--- src/rtl/bram_read_capture.sv ---
// bram_read_capture: BRAM read strobe, read-latency realignment and output FIFO with last-word marking.
// Ports: clk/reset (sync, active high); start_i + burst_len_i load a burst;
//   cnt_i/valid_i from the address counter drive bram_en_o/bram_addr_o;
//   bram_rdata_i returns RD_LAT cycles later; m_valid_o/m_ready_i/m_data_o/m_last_o
//   output stream; busy_o, done_o, overflow_o (sticky) and level_o status.
module bram_read_capture #(
  parameter int AWIDTH  = 8,
  parameter int DWIDTH  = 32,
  parameter int RD_LAT  = 1,
  parameter int FIFO_AW = 3
) (
  input  logic              clk,
  input  logic              reset,
  input  logic              start_i,
  input  logic [AWIDTH:0]   burst_len_i,
  input  logic [AWIDTH-1:0] cnt_i,
  input  logic              valid_i,
  output logic              bram_en_o,
  output logic [AWIDTH-1:0] bram_addr_o,
  input  logic [DWIDTH-1:0] bram_rdata_i,
  output logic              m_valid_o,
  input  logic              m_ready_i,
  output logic [DWIDTH-1:0] m_data_o,
  output logic              m_last_o,
  output logic              busy_o,
  output logic              done_o,
  output logic              overflow_o,
  output logic [FIFO_AW:0]  level_o
);
  localparam int DEPTH = 2 ** FIFO_AW;
  typedef enum logic {IDLE, RUN} state_t;
  state_t state_q, state_d;
  logic [AWIDTH:0] len_q, len_d, pcnt_q, pcnt_d;
  logic [RD_LAT-1:0] pipe_q, pipe_d;
  logic [DWIDTH:0] mem_q [DEPTH];
  logic [DWIDTH:0] mem_d [DEPTH];
  logic [FIFO_AW-1:0] wp_q, wp_d, rp_q, rp_d;
  logic [FIFO_AW:0] lvl_q, lvl_d;
  logic ovf_q, ovf_d, done_q, done_d;
  logic cand, full, pop, push, drop, last_w, fin;
  assign bram_en_o   = valid_i;
  assign bram_addr_o = cnt_i;
  assign m_valid_o   = lvl_q != '0;
  assign m_data_o    = mem_q[rp_q][DWIDTH-1:0];
  assign m_last_o    = mem_q[rp_q][DWIDTH];
  assign busy_o      = state_q == RUN;
  assign done_o      = done_q;
  assign overflow_o  = ovf_q;
  assign level_o     = lvl_q;
  // A start (fresh or restart) discards any push/pop of its own cycle and
  // flushes older pipeline stages; the current valid_i still enters stage 0.
  always_comb begin
    cand   = pipe_q[RD_LAT-1] && state_q == RUN && !start_i;
    full   = lvl_q == (FIFO_AW+1)'(DEPTH);
    pop    = m_valid_o && m_ready_i && !start_i;
    push   = cand && (!full || pop);
    drop   = cand && !push;
    last_w = pcnt_q == len_q - (AWIDTH+1)'(1);
    pipe_d = '0;
    pipe_d[0] = valid_i;
    for (int i = 1; i < RD_LAT; i++) pipe_d[i] = pipe_q[i-1] && !start_i;
    mem_d = mem_q;
    if (push) mem_d[wp_q] = {last_w, bram_rdata_i};
    wp_d   = start_i ? '0 : wp_q + FIFO_AW'(push);
    rp_d   = start_i ? '0 : rp_q + FIFO_AW'(pop);
    lvl_d  = start_i ? '0 : lvl_q + (FIFO_AW+1)'(push) - (FIFO_AW+1)'(pop);
    // Dropped words still advance the count so the last marker stays aligned.
    pcnt_d = start_i ? '0 : pcnt_q + (AWIDTH+1)'(cand);
    len_d  = start_i ? burst_len_i : len_q;
    ovf_d  = !start_i && (ovf_q || drop);
    fin    = state_q == RUN && !start_i && ((pop && m_last_o) || (drop && last_w));
    done_d = (start_i && burst_len_i == '0) || fin;
    state_d = start_i ? (burst_len_i != '0 ? RUN : IDLE) : fin ? IDLE : state_q;
  end
  always_ff @(posedge clk) begin
    if (reset) begin
      state_q <= IDLE;
      len_q   <= '0;
      pcnt_q  <= '0;
      pipe_q  <= '0;
      for (int i = 0; i < DEPTH; i++) mem_q[i] <= '0;
      wp_q    <= '0;
      rp_q    <= '0;
      lvl_q   <= '0;
      ovf_q   <= 1'b0;
      done_q  <= 1'b0;
    end else begin
      state_q <= state_d;
      len_q   <= len_d;
      pcnt_q  <= pcnt_d;
      pipe_q  <= pipe_d;
      mem_q   <= mem_d;
      wp_q    <= wp_d;
      rp_q    <= rp_d;
      lvl_q   <= lvl_d;
      ovf_q   <= ovf_d;
      done_q  <= done_d;
    end
  end
endmodule

--- config.mk ---
export PLATFORM = ihp-sg13g2
export DESIGN_NAME = bram_read_capture
export DESIGN_NICKNAME = d
export VERILOG_FILES = /design/src/rtl/bram_read_capture.sv
export SDC_FILE = /design/constraint.sdc
export NUM_CORES = 1
export LEC_CHECK = 0
export ABC_AREA = 1
export ABC_CLOCK_PERIOD_IN_PS = 1800
export BUFFER_PORTS_ARGS = -buffer_cell sg13g2_buf_2
export CAP_MARGIN = 40
export CORE_UTILIZATION = 60
export DETAILED_ROUTE_END_ITERATION = 10
export GPL_TIMING_DRIVEN = 0
export PLACE_DENSITY = 0.8
export SYNTH_ARGS = -nofsm -noshare
export SYNTH_HDL_FRONTEND = slang
export SYNTH_SLANG_ARGS = --single-unit
--- constraint.sdc ---
create_clock -name clk -period 1.8 [get_ports clk]
set_clock_uncertainty 0.2 [all_clocks]
set_input_delay 0.36 -clock clk [delete_from_list [all_inputs] [get_ports clk]]
set_output_delay 0.36 -clock clk [all_outputs]
set_load 0.02 [all_outputs]
==> run summary, run 1 <==
• 0.4821 GHz — timing-limited maximum frequency
• true — setup repair after global routing missed its margin
• 30.41 ps — worst hold margin
• 0 — # Taps
• 32.78% — layout overhead on the synthesized area
• buf_8 > buf_16 > buf_16 > buf_16 > buf_16 > o21ai_1 > a22oi_1 > o21ai_1 > buf_2 — cells traversed along the worst timing path
• 32,120 um — routed wire length on Metal3
• 10,510 um — amount of wire on Metal4 after detailed routing
• dfrbpq_1 — Synth Flop Type
• 14,440 — via count of the first global-routing pass
• 35 — final setup vio count
• primary input to register — type of the most critical hold path
• 3 — worst-case clock buffer depth
• 1,722 — initial DRC count
• negative setup slack — violations in the final reports
• 0 — global route total overflow
• buf_8 — Clock Tree Root
• 55 — placement row count
• 2,268 — instance count after placement with tap cells included
• 1240 ps — required time at the worst-slack endpoint
• 33.33 um — Routed WL per cell
• 28 — post-synthesis cell type count
• 2,413 — final layout net count
• 35,480 um — routed length on Metal2
• 78,670 um — aggregate routed wire length
• 6 — Worst Path Buf+Inv
• 0.04381 sq mm — Core Area
• 24.04% — Metal3 Usage GRT
• 200 ps — longest individual stage delay on the worst path
• 0.009898 sq mm — area of combinational cells with multiple inputs
• register to output port — Setup Crit Path Kind
• output port — crit end category
• 6.589 — Vias/cell
• 296 — number of clock sinks
• 55,130 um — hpwl dp
• 18.81% — share of cells above drive strength 1
• 296 — number of flip-flops and latches in the synthesized netlist
• 46 — Num CTS Buffers
• buffers and inverters — family with the most delay on the worst path
• 0.06064 sq mm — die area
• 5 — count of TritonRoute iterations in the first routing pass
• 108,300 um — first-pass GRT wire length
• 0 — count of pins over their slew limit
• 0 — max-fanout violation count
• 824.5 nW — reported leakage power
• 88.95% — max-slew headroom at the worst pin
• 20.22 mV — peak supply drop
• 9 — total stage count of the critical path
• o21ai_1 — most common cell after layout, fill and taps aside
• 246.3 um — die width
• o21ai_1, a21oi_1, tiehi, dfrbpq_1, inv_1 — commonest cells after routing, fill and taps aside
• 320 ps — clock latency at the later pin of the worst-skew pair
• buf_16 — most common cell type on the critical path
• 2 — cell count of the worst hold path
• 0 — Antenna Cells
• 15.38 sq um — average cell area after synthesis
• 424.7 mW/mm^2 — P per Cell Area
• 3 — level count of the clock H-tree
• 38.29% — Metal2 track utilization from global routing
• done — TritonCTS clock tree
• 246.3 um — die height
• 1510 ps — CP Data Arrival Time
• 30 ps — Clk pin slew, worst setup/hold paths
• finished with violations — result of the run
• 277.0 ps — pin slew with the least headroom to its limit
• 1 — number of warnings issued by yosys
• 94 — number of buffer cells added on primary ports
• 2074 ps — minimum period implied by the final worst setup slack
• 0.01451 sq mm — combined flip-flop and latch cell area
• Metal2 — global-route layer with the greatest usage
• 115.2% — Tcrit/Tclk final
• -274.3 ps — setup ws final
• 0 — final hold viol count
• 15,550 — total vias in the final route
• 0 — number of antenna violations at the first check in global routing
• 0.02678 sq mm — Post-Synthesis Cell Area
• 9 — maximum number of pins on one net before global-route repair
• -6257 ps — setup_tns
• 0.5086 — placer's final routability congestion estimate
• 15.10 mW — power after layout
• 61.12% — initial cell density of the core
• 54.16% — proportion of synthesized chip area in sequential cells
• 12 — r2r worst-path depth
• 15.60% — total track usage
• 0 — number of max-cap violations
• 1,741 — Gate Count Post-Synth
• register — Critical Path Source Type
• o21ai_1 — cell with the largest stage delay on the worst path
• 0 — remaining routing DRC violations
• 8 — biggest fanout along the worst timing path
• 1,603 — filler cell count in the final layout
• 1.709% — Metal4 track demand over resource
• 0 — Antenna Nets Post-Route
• 104 — Top Ports
• 2,360 — post-route non-filler standard cell count
routing by layer:
metal	up-vias	part of all wire, %
Metal1	7061	-
Metal2	7124	45
Metal3	1288	41
Metal4	76	13
Metal5	-	0.71
worst paths after layout:
check,slack (ps),start,to
min reg2reg,90,mem_q[152],mem_q[152]
min,30,reset,mem_q[197]
max,-270,rp_q[2],m_data_o[5]
max reg2reg,-90,busy_o,mem_q[107]
area by class of cell:
cell class / count / area share, %
buffer: 151 / 5.925
sequential: 296 / 40.81
tie: 296 / 6.042
clock buffer: 49 / 5.700
timing repair buffer: 277 / 10.43
multi-input combinational: 1087 / 27.84
inverter: 204 / 3.261
synth_stat cells (3+ instances only):
| cell type | n | area [sq um] |
|---|---|---|
| nand3_1 | 8 | 72.58 |
| nor2_1 | 58 | 420.9 |
| inv_2 | 4 | 29.03 |
| nor2b_1 | 4 | 36.29 |
| dfrbpq_1 | 296 | 14500 |
| xnor2_1 | 7 | 101.6 |
| nor2b_2 | 3 | 38.10 |
| a22oi_1 | 33 | 358.0 |
| buf_1 | 96 | 696.7 |
| buf_4 | 13 | 188.7 |
| nand2_2 | 11 | 119.8 |
| inv_1 | 199 | 1083 |
| o21ai_1 | 439 | 3983 |
| nor3_1 | 15 | 136.1 |
| a21oi_1 | 352 | 3193 |
| nand2_1 | 129 | 936.2 |
| nor2_2 | 17 | 185.1 |
| buf_8 | 10 | 235.9 |
| buf_2 | 34 | 308.4 |
sequential cells by signal, indices dropped and copies added (netlist names):
signal and count:
pcnt_q 9, wp_q 3, overflow_o 1, len_q 9, pipe_q 1, level_o 4, done_o 1, busy_o 1
rp_q 3, mem_q 264
through the flow:
step	setup WS (ps)	instance area, sq um	utilization (%)
2_1_floorplan	263.9	28920	-
3_5_place_dp	-589.2	30770	70.24
3_3_place_gp	-269.2	29770	67.96
6_report	-274.3	35560	81.16
4_1_cts	-225.8	34780	79.38
5_1_grt	-380.1	35560	81.16
cells by family after synthesis:
kind of cell	after synthesis	share of synthesized area (%)
buffers and inverters	357	9.534
AO/OA/AOI/OAI	824	28.14
XOR/XNOR	9	0.4879
AND/OR/NAND/NOR	254	7.657
other	1	0.02711
flip-flops	296	54.16
power breakdown:
group / switching [mW] / internal [mW] / total (mW)
clock network: 2.01 / 3.58 / 5.59
registers: 0.0152 / 8.95 / 8.97
logic: 0.397 / 0.144 / 0.542
repair_timing:
action | 4_1_cts | 5_1_grt
resized for setup | 312 | 99
hold buffers | 1 | 0
endpoints found under the hold margin | 1 | 0
pin swaps | 54 | 51
setup buffers | 25 | 24
setup endpoints to repair | 279 | 289
Power figures use the tool's default switching activity.
==> run 2, diff against run 1 <==
CAP_MARGIN = 0   (was 40)
CORE_UTILIZATION = 50   (was 60)
PLACE_DENSITY = 0.68   (was 0.8)
==> run 2 against run 1 <==
  * The run still ends with negative setup slack unresolved
  * Sequential share of layout area is 2.4 points lower
  * Die area increased by 17%
  * Total power about the same
  * Sequential cell count unchanged
  * Clock-buffer cell count unchanged
  * Via count fell by 3.9%
  * Sequential power hardly changed
  * Worst setup slack worse by 17 ps
  * Non-clock buffer count is 45 higher
  * Critical path type unchanged
  * Largest cell class unchanged
  * Highest routed layer unchanged
==> run summary, run 2 (synthesized netlist as in run 1, its figures left out) <==
• -5785 ps — setup_tns, was -6257 ps
• done — TritonCTS clock tree, unchanged
• 46 — Num CTS Buffers, unchanged
• 3 — level count of the clock H-tree, unchanged
• 30 ps — Clk pin slew, worst setup/hold paths, about the same
• 0.03077 sq mm — Cell Area, Placed, about the same
• 1,127 — initial DRC count, was 1,722
• 1259 nW — reported leakage power, was 824.5 nW
• 0 — number of max-cap violations, unchanged
• mem_q (264), len_q (9), pcnt_q (9) — top flop regs, unchanged
• 0 — global route total overflow, unchanged
• 1240 ps — required time at the worst-slack endpoint, about the same
• 0.05236 sq mm — Core Area, was 0.04381 sq mm
• 94 — number of buffer cells added on primary ports, unchanged
• 5 — count of TritonRoute iterations in the first routing pass, unchanged
• o21ai_1, tiehi, dfrbpq_1, a21oi_1, inv_1 — commonest cells after routing, fill and taps aside, was o21ai_1, a21oi_1, tiehi, dfrbpq_1, inv_1
• 104 — Top Ports, unchanged
• 2,458 — final layout net count, was 2,413
• 37,120 um — routed length on Metal2, was 35,480 um
• 41.04% — layout overhead on the synthesized area, was 32.78%
• 56,690 um — hpwl dp, was 55,130 um
• 2,405 — post-route non-filler standard cell count, was 2,360
• 0.5005 — placer's final routability congestion estimate, was 0.5086
• 8 — biggest fanout along the worst timing path, unchanged
• 72.12% — final core utilization, was 81.16%
• 6264 um — amount of wire on Metal4 after detailed routing, was 10,510 um
• 296 — number of clock sinks, unchanged
• len_q[3] — destination of the worst hold path, was mem_q[197]
• 266.4 um — die width, was 246.3 um
• register to output port — Setup Crit Path Kind, unchanged
• negative setup slack — violations in the final reports, unchanged
• 0.4781 GHz — timing-limited maximum frequency, was 0.4821 GHz
• 3 — worst-case clock buffer depth, unchanged
• 0 — final hold viol count, unchanged
• -605.8 ps — setup slack at placement, was -589.2 ps
• 0 — Antenna Nets Post-Route, unchanged
• 0 — # Taps, unchanged
• 88.29% — max-slew headroom at the worst pin, was 88.95%
• true — setup repair after global routing missed its margin, unchanged
• 310 ps — clock latency at the later pin of the worst-skew pair, was 320 ps
• o21ai_1 — most common cell after layout, fill and taps aside, unchanged
• 44 — final setup vio count, was 35
• primary input to register — type of the most critical hold path, unchanged
• register — Critical Path Source Type, unchanged
• -60 ps — R2R Setup Slk, was -90 ps
• 107,500 um — first-pass GRT wire length, was 108,300 um
• 0 — count of pins over their slew limit, unchanged
• 7.770 mV — peak supply drop, was 20.22 mV
• 3 — cell count of the worst hold path, was 2
• 0 — remaining routing DRC violations, unchanged
• output port — crit end category, unchanged
• -291.7 ps — setup ws final, was -274.3 ps
• 6.215 — Vias/cell, was 6.589
• mem_q — register with the highest flop count, unchanged
• 1530 ps — CP Data Arrival Time, was 1510 ps
• 0 — number of antenna violations at the first check in global routing, unchanged
• 51.14% — initial cell density of the core, was 61.12%
• 2092 ps — minimum period implied by the final worst setup slack, was 2074 ps
• finished with violations — result of the run, unchanged
• 14,950 — total vias in the final route, was 15,550
• 266.4 um — die height, was 246.3 um
• 0 — max-fanout violation count, unchanged
• 2,267 — instance count after placement with tap cells included, was 2,268
• 17 — r2r worst-path depth, was 12
• 32.19 um — Routed WL per cell, was 33.33 um
• 0.07098 sq mm — die area, was 0.06064 sq mm
• 116.2% — Tcrit/Tclk final, was 115.2%
• 0.03776 sq mm — final design instance area without fill, was 0.03556 sq mm
• 22.08% — share of cells above drive strength 1, was 18.81%
• 293.7 ps — pin slew with the least headroom to its limit, was 277.0 ps
• 60 — placement row count, was 55
• rp_q[2] — Reg-to-Reg Start, was busy_o
• 34.79 ps — worst hold margin, was 30.41 ps
• 14,320 — via count of the first global-routing pass, was 14,440
• 15.10 mW — power after layout, about the same
• buf_8 — Clock Tree Root, unchanged
• 33,850 um — routed wire length on Metal3, was 32,120 um
• 13.10% — total track usage, was 15.60%
• 264 — flip-flop count of the largest register, all copies and words added, unchanged
• burst_len_i[3] — Min-Delay Startpoint, was reset
• done_o — endpoint of the lowest-slack register-to-register path, was mem_q[107]
• 77,420 um — aggregate routed wire length, was 78,670 um
• 11 — maximum number of pins on one net before global-route repair, was 9
• 399.9 mW/mm^2 — P per Cell Area, was 424.7 mW/mm^2
• 0 — Antenna Cells, unchanged
## run 2: changes by cell type in the layout (fill, tap and decap cells not counted), moves of 6 or more
cell,previous run,this run
a21oi_1,324,277
a21oi_2,28,75
buf_1,117,133
buf_16,70,106
buf_2,181,162
buf_4,43,37
buf_8,65,83
nand2_1,122,112
nand2_2,18,28
## run 2: area by class of cell
| class | count | area, sq um |
|---|---|---|
| Timing Repair Buffer | 325 | 5127 |
| Buffer | 148 | 2600 |
| Multi-Input combinational cell | 1087 | 10190 |
| Inverter | 204 | 1159 |
| Clock buffer | 49 | 2027 |
| Sequential cell | 296 | 14510 |
| Tie cell | 296 | 2148 |
| Fill cell | 2209 | 14600 |
## run 2: repair_timing
item                                   4_1_cts  5_1_grt
pin swaps                                   48       99
setup endpoints to repair                  268      280
setup buffers                               41       53
endpoints found under the hold margin        1        0
gates resized for setup                    361      233
hold buffers                                 1        0
## run 2: report_power, final
group / internal (mW) / switching, mW
Sequential: 8.95 / 0.0144
Clock: 3.59 / 2.00
Combinational: 0.152 / 0.394
Total: 12.7 / 2.41
## run 2: worst max path at each step
| stage | from | endpoint | slack [ps] | cells past startpoint |
|---|---|---|---|---|
| after floorplan | m_ready_i | mem_q[10] | 260 | 11 |
| after global placement | rp_q[2] | m_data_o[28] | -280 | 8 |
| after detailed placement | start_i | mem_q[29] | -610 | 15 |
| after CTS | rp_q[2] | m_data_o[6] | -230 | 9 |
| after global routing | rp_q[2] | m_data_o[24] | -360 | 12 |
| final | rp_q[0] | m_data_o[24] | -290 | 10 |
## run 2: critical path, stage by stage, from the launching register on
cell and delay (ps):
dfrbpq_2 220, inv_4 50, buf_8 80, buf_16 70, buf_2 100, buf_8 100, o21ai_1 80, o21ai_1 140
nand2_1 90, o21ai_1 110, buf_2 160
## run 2: per-layer routing
metal / global-route usage (%) / vias up / part of all wire (%)
Metal5: 0 / - / 0.23
Metal4: 0.7276 / 24 / 8.1
Metal3: 21.07 / 792 / 44
Metal2: 31.73 / 6976 / 48
Metal1: - / 7156 / -
==> run 3, diff against run 2 <==
CORE_UTILIZATION = 43   (was 50)
PLACE_DENSITY = 0.6   (was 0.68)
==> run 3 against run 2 <==
  * The flow still finishes with violations (negative setup slack)
  * Fmax is 1.2% higher
  * Design area shrank 2.0%
  * Routed wire length fell by 4.0%
  * Sequential cell count did not move
  * Critical path depth fell by 1
  * Clock-buffer cell count stayed put
  * Final cell count decreased by 0.75%
  * Hold slack about the same
  * Total power down 0.11%
  * Register-to-register slack improved by 80 ps
  * Largest power group unchanged
==> run summary, run 3 (synthesized netlist as in run 1, its figures left out) <==
• finished with violations — result of the run, unchanged
• negative setup slack — violations in the final reports, unchanged
• 0 — global route total overflow, unchanged
• o21ai_1 — most common cell after layout, fill and taps aside, unchanged
• 59.4% — fraction of power consumed by sequential logic, about the same
• 12.69 mW — Int Pwr, about the same
• primary input to register — type of the most critical hold path, unchanged
• 33,750 um — routed wire length on Metal3, was 33,850 um
• 3908 um — amount of wire on Metal4 after detailed routing, was 6264 um
• 0.08097 sq mm — die area, was 0.07098 sq mm
• done — TritonCTS clock tree, unchanged
• 9 — maximum number of pins on one net before global-route repair, was 11
• 58,440 um — hpwl dp, was 56,690 um
• 0.06121 sq mm — Core Area, was 0.05236 sq mm
• 0.01451 sq mm — combined flip-flop and latch cell area, unchanged
• 2066 ps — minimum period implied by the final worst setup slack, was 2092 ps
• 0 — remaining routing DRC violations, unchanged
• 3 — level count of the clock H-tree, unchanged
• 94 — number of buffer cells added on primary ports, unchanged
• 1240 ps — required time at the worst-slack endpoint, about the same
• 30 ps — Clk pin slew, worst setup/hold paths, about the same
• 19.61% — share of cells above drive strength 1, was 22.08%
• 0 — max-fanout violation count, unchanged
• 310 ps — clock latency at the later pin of the worst-skew pair, about the same
• buf_8 — Clock Tree Root, unchanged
• 1802 nW — reported leakage power, was 1259 nW
• -6082 ps — setup_tns, was -5785 ps
• 0 — Antenna Nets Post-Route, unchanged
• 284.5 um — die height, was 266.4 um
• Metal5 — highest metal layer used by the detailed router, unchanged
• mem_q — register with the highest flop count, unchanged
• 5.878 — Vias/cell, was 6.215
• output port — crit end category, unchanged
• 65 — placement row count, was 60
• 2,440 — final layout net count, was 2,458
• 13.66 mV — peak supply drop, was 7.770 mV
• 3,157 — filler cell count in the final layout, was 2,209
• 284.5 um — die width, was 266.4 um
• 2,387 — post-route non-filler standard cell count, was 2,405
• 0 — final hold viol count, unchanged
• 31.14 um — Routed WL per cell, was 32.19 um
• 0 — count of pins over their slew limit, unchanged
• 407.8 mW/mm^2 — P per Cell Area, was 399.9 mW/mm^2
• 296 — number of clock sinks, unchanged
• 34.47 ps — worst hold margin, was 34.79 ps
• 33 — final setup vio count, was 44
• 1510 ps — CP Data Arrival Time, was 1530 ps
• 0 — Antenna Cells, unchanged
• 0.4840 GHz — timing-limited maximum frequency, was 0.4781 GHz
• 36,560 um — routed length on Metal2, was 37,120 um
• 43.75% — initial cell density of the core, was 51.14%
• 0 — number of max-cap violations, unchanged
• 2,268 — instance count after placement with tap cells included, was 2,267
• 2.395 mW — net load switching power, was 2.413 mW
• 74,340 um — aggregate routed wire length, was 77,420 um
• o21ai_1, a21oi_1, tiehi, dfrbpq_1, inv_1 — commonest cells after routing, fill and taps aside, was o21ai_1, tiehi, dfrbpq_1, a21oi_1, inv_1
• -265.9 ps — setup ws final, was -291.7 ps
• mem_q (264), len_q (9), pcnt_q (9) — top flop regs, unchanged
• 264 — flip-flop count of the largest register, all copies and words added, unchanged
• 11.61% — total track usage, was 13.10%
• 0.4878 — placer's final routability congestion estimate, was 0.5005
• 15.88% — net switching fraction of the power, was 15.98%
• 3.5% — combinational cell fraction of total power, was 3.6%
• 104 — Top Ports, unchanged
• 0 — # Taps, unchanged
• register — Critical Path Source Type, unchanged
• 38.16% — layout overhead on the synthesized area, was 41.04%
• register to output port — Setup Crit Path Kind, unchanged
• 0.009937 sq mm — area of combinational cells with multiple inputs, was 0.01019 sq mm
• 0 — number of antenna violations at the first check in global routing, unchanged
• 14,030 — total vias in the final route, was 14,950
• 114.8% — Tcrit/Tclk final, was 116.2%
• 46 — Num CTS Buffers, unchanged
• 802 — initial DRC count, was 1,127
• 4 — biggest fanout along the worst timing path, was 8
• 3 — worst-case clock buffer depth, unchanged
• 106,300 um — first-pass GRT wire length, was 107,500 um
• 14,140 — via count of the first global-routing pass, was 14,320
• 285.8 ps — pin slew with the least headroom to its limit, was 293.7 ps
• 5 — count of TritonRoute iterations in the first routing pass, unchanged
• 88.60% — max-slew headroom at the worst pin, was 88.29%
• 37.0% — clock share of power, about the same
• true — setup repair after global routing missed its margin, unchanged
run 3: power groups by stage:
stage | Clock (mW) | Sequential [mW] | Combinational (mW)
2_1_floorplan | 0 | 9.04 | 0.278
3_3_place_gp | 0 | 9.04 | 0.458
3_5_place_dp | 0 | 9.04 | 0.485
4_1_cts | 5.60 | 8.97 | 0.496
5_1_grt | 5.83 | 8.96 | 0.591
6_report | 5.59 | 8.97 | 0.531
run 3: path summary, 6_finish.rpt:
| check | start | endpoint | slack [ps] | depth (start not counted) |
|---|---|---|---|---|
| worst max register to register | busy_o | mem_q[192] | 20 | 15 |
| worst min-delay path | burst_len_i[8] | len_q[8] | 30 | 3 |
| worst max-delay path | rp_q[2] | m_data_o[24] | -270 | 9 |
| worst min register to register | mem_q[61] | mem_q[61] | 90 | 2 |
run 3: what timing repair did:
item / in CTS / in global routing
pin swaps: 37 / 67
setup endpoints to repair: 271 / 279
setup buffers: 24 / 55
hold endpoints to repair: 1 / 0
hold buffers: 1 / 0
gates resized for setup: 320 / 197
run 3: area by class of cell:
class	instances	share of cell area, %
sequential	296	39.22
multi-input combinational	1087	26.86
timing repair buffer	305	12.67
buffer	150	6.832
tie	296	5.807
clock buffer	49	5.478
inverter	204	3.124
run 3: per-stage QoR:
stage          utilization (%)  total power, mW  setup WS [ps]  instance area, sq um
2_1_floorplan                -            9.316          263.9                 28920
3_3_place_gp             48.64            9.498         -346.7                 29770
3_5_place_dp             50.27            9.525         -634.5                 30770
4_1_cts                  56.84            15.06         -282.1                 34790
5_1_grt                  60.44            15.38         -339.5                 36990
6_report                 60.44            15.09         -265.9                 36990
run 3: layer usage:
metal / up-vias / global-route usage [%]
Metal1: 7136 / -
Metal2: 6418 / 26.40
Metal3: 461 / 19.56
Metal4: 15 / 1.187
Metal5: - / 0
run 3: worst max-delay path, cell delays in order, from the launching register on:
cell      delay [ps]
dfrbpq_1         180
buf_8            100
buf_16            80
buf_16            70
buf_16            70
buf_16            70
o21ai_1          110
a22oi_1          120
o21ai_1          230
buf_2            170
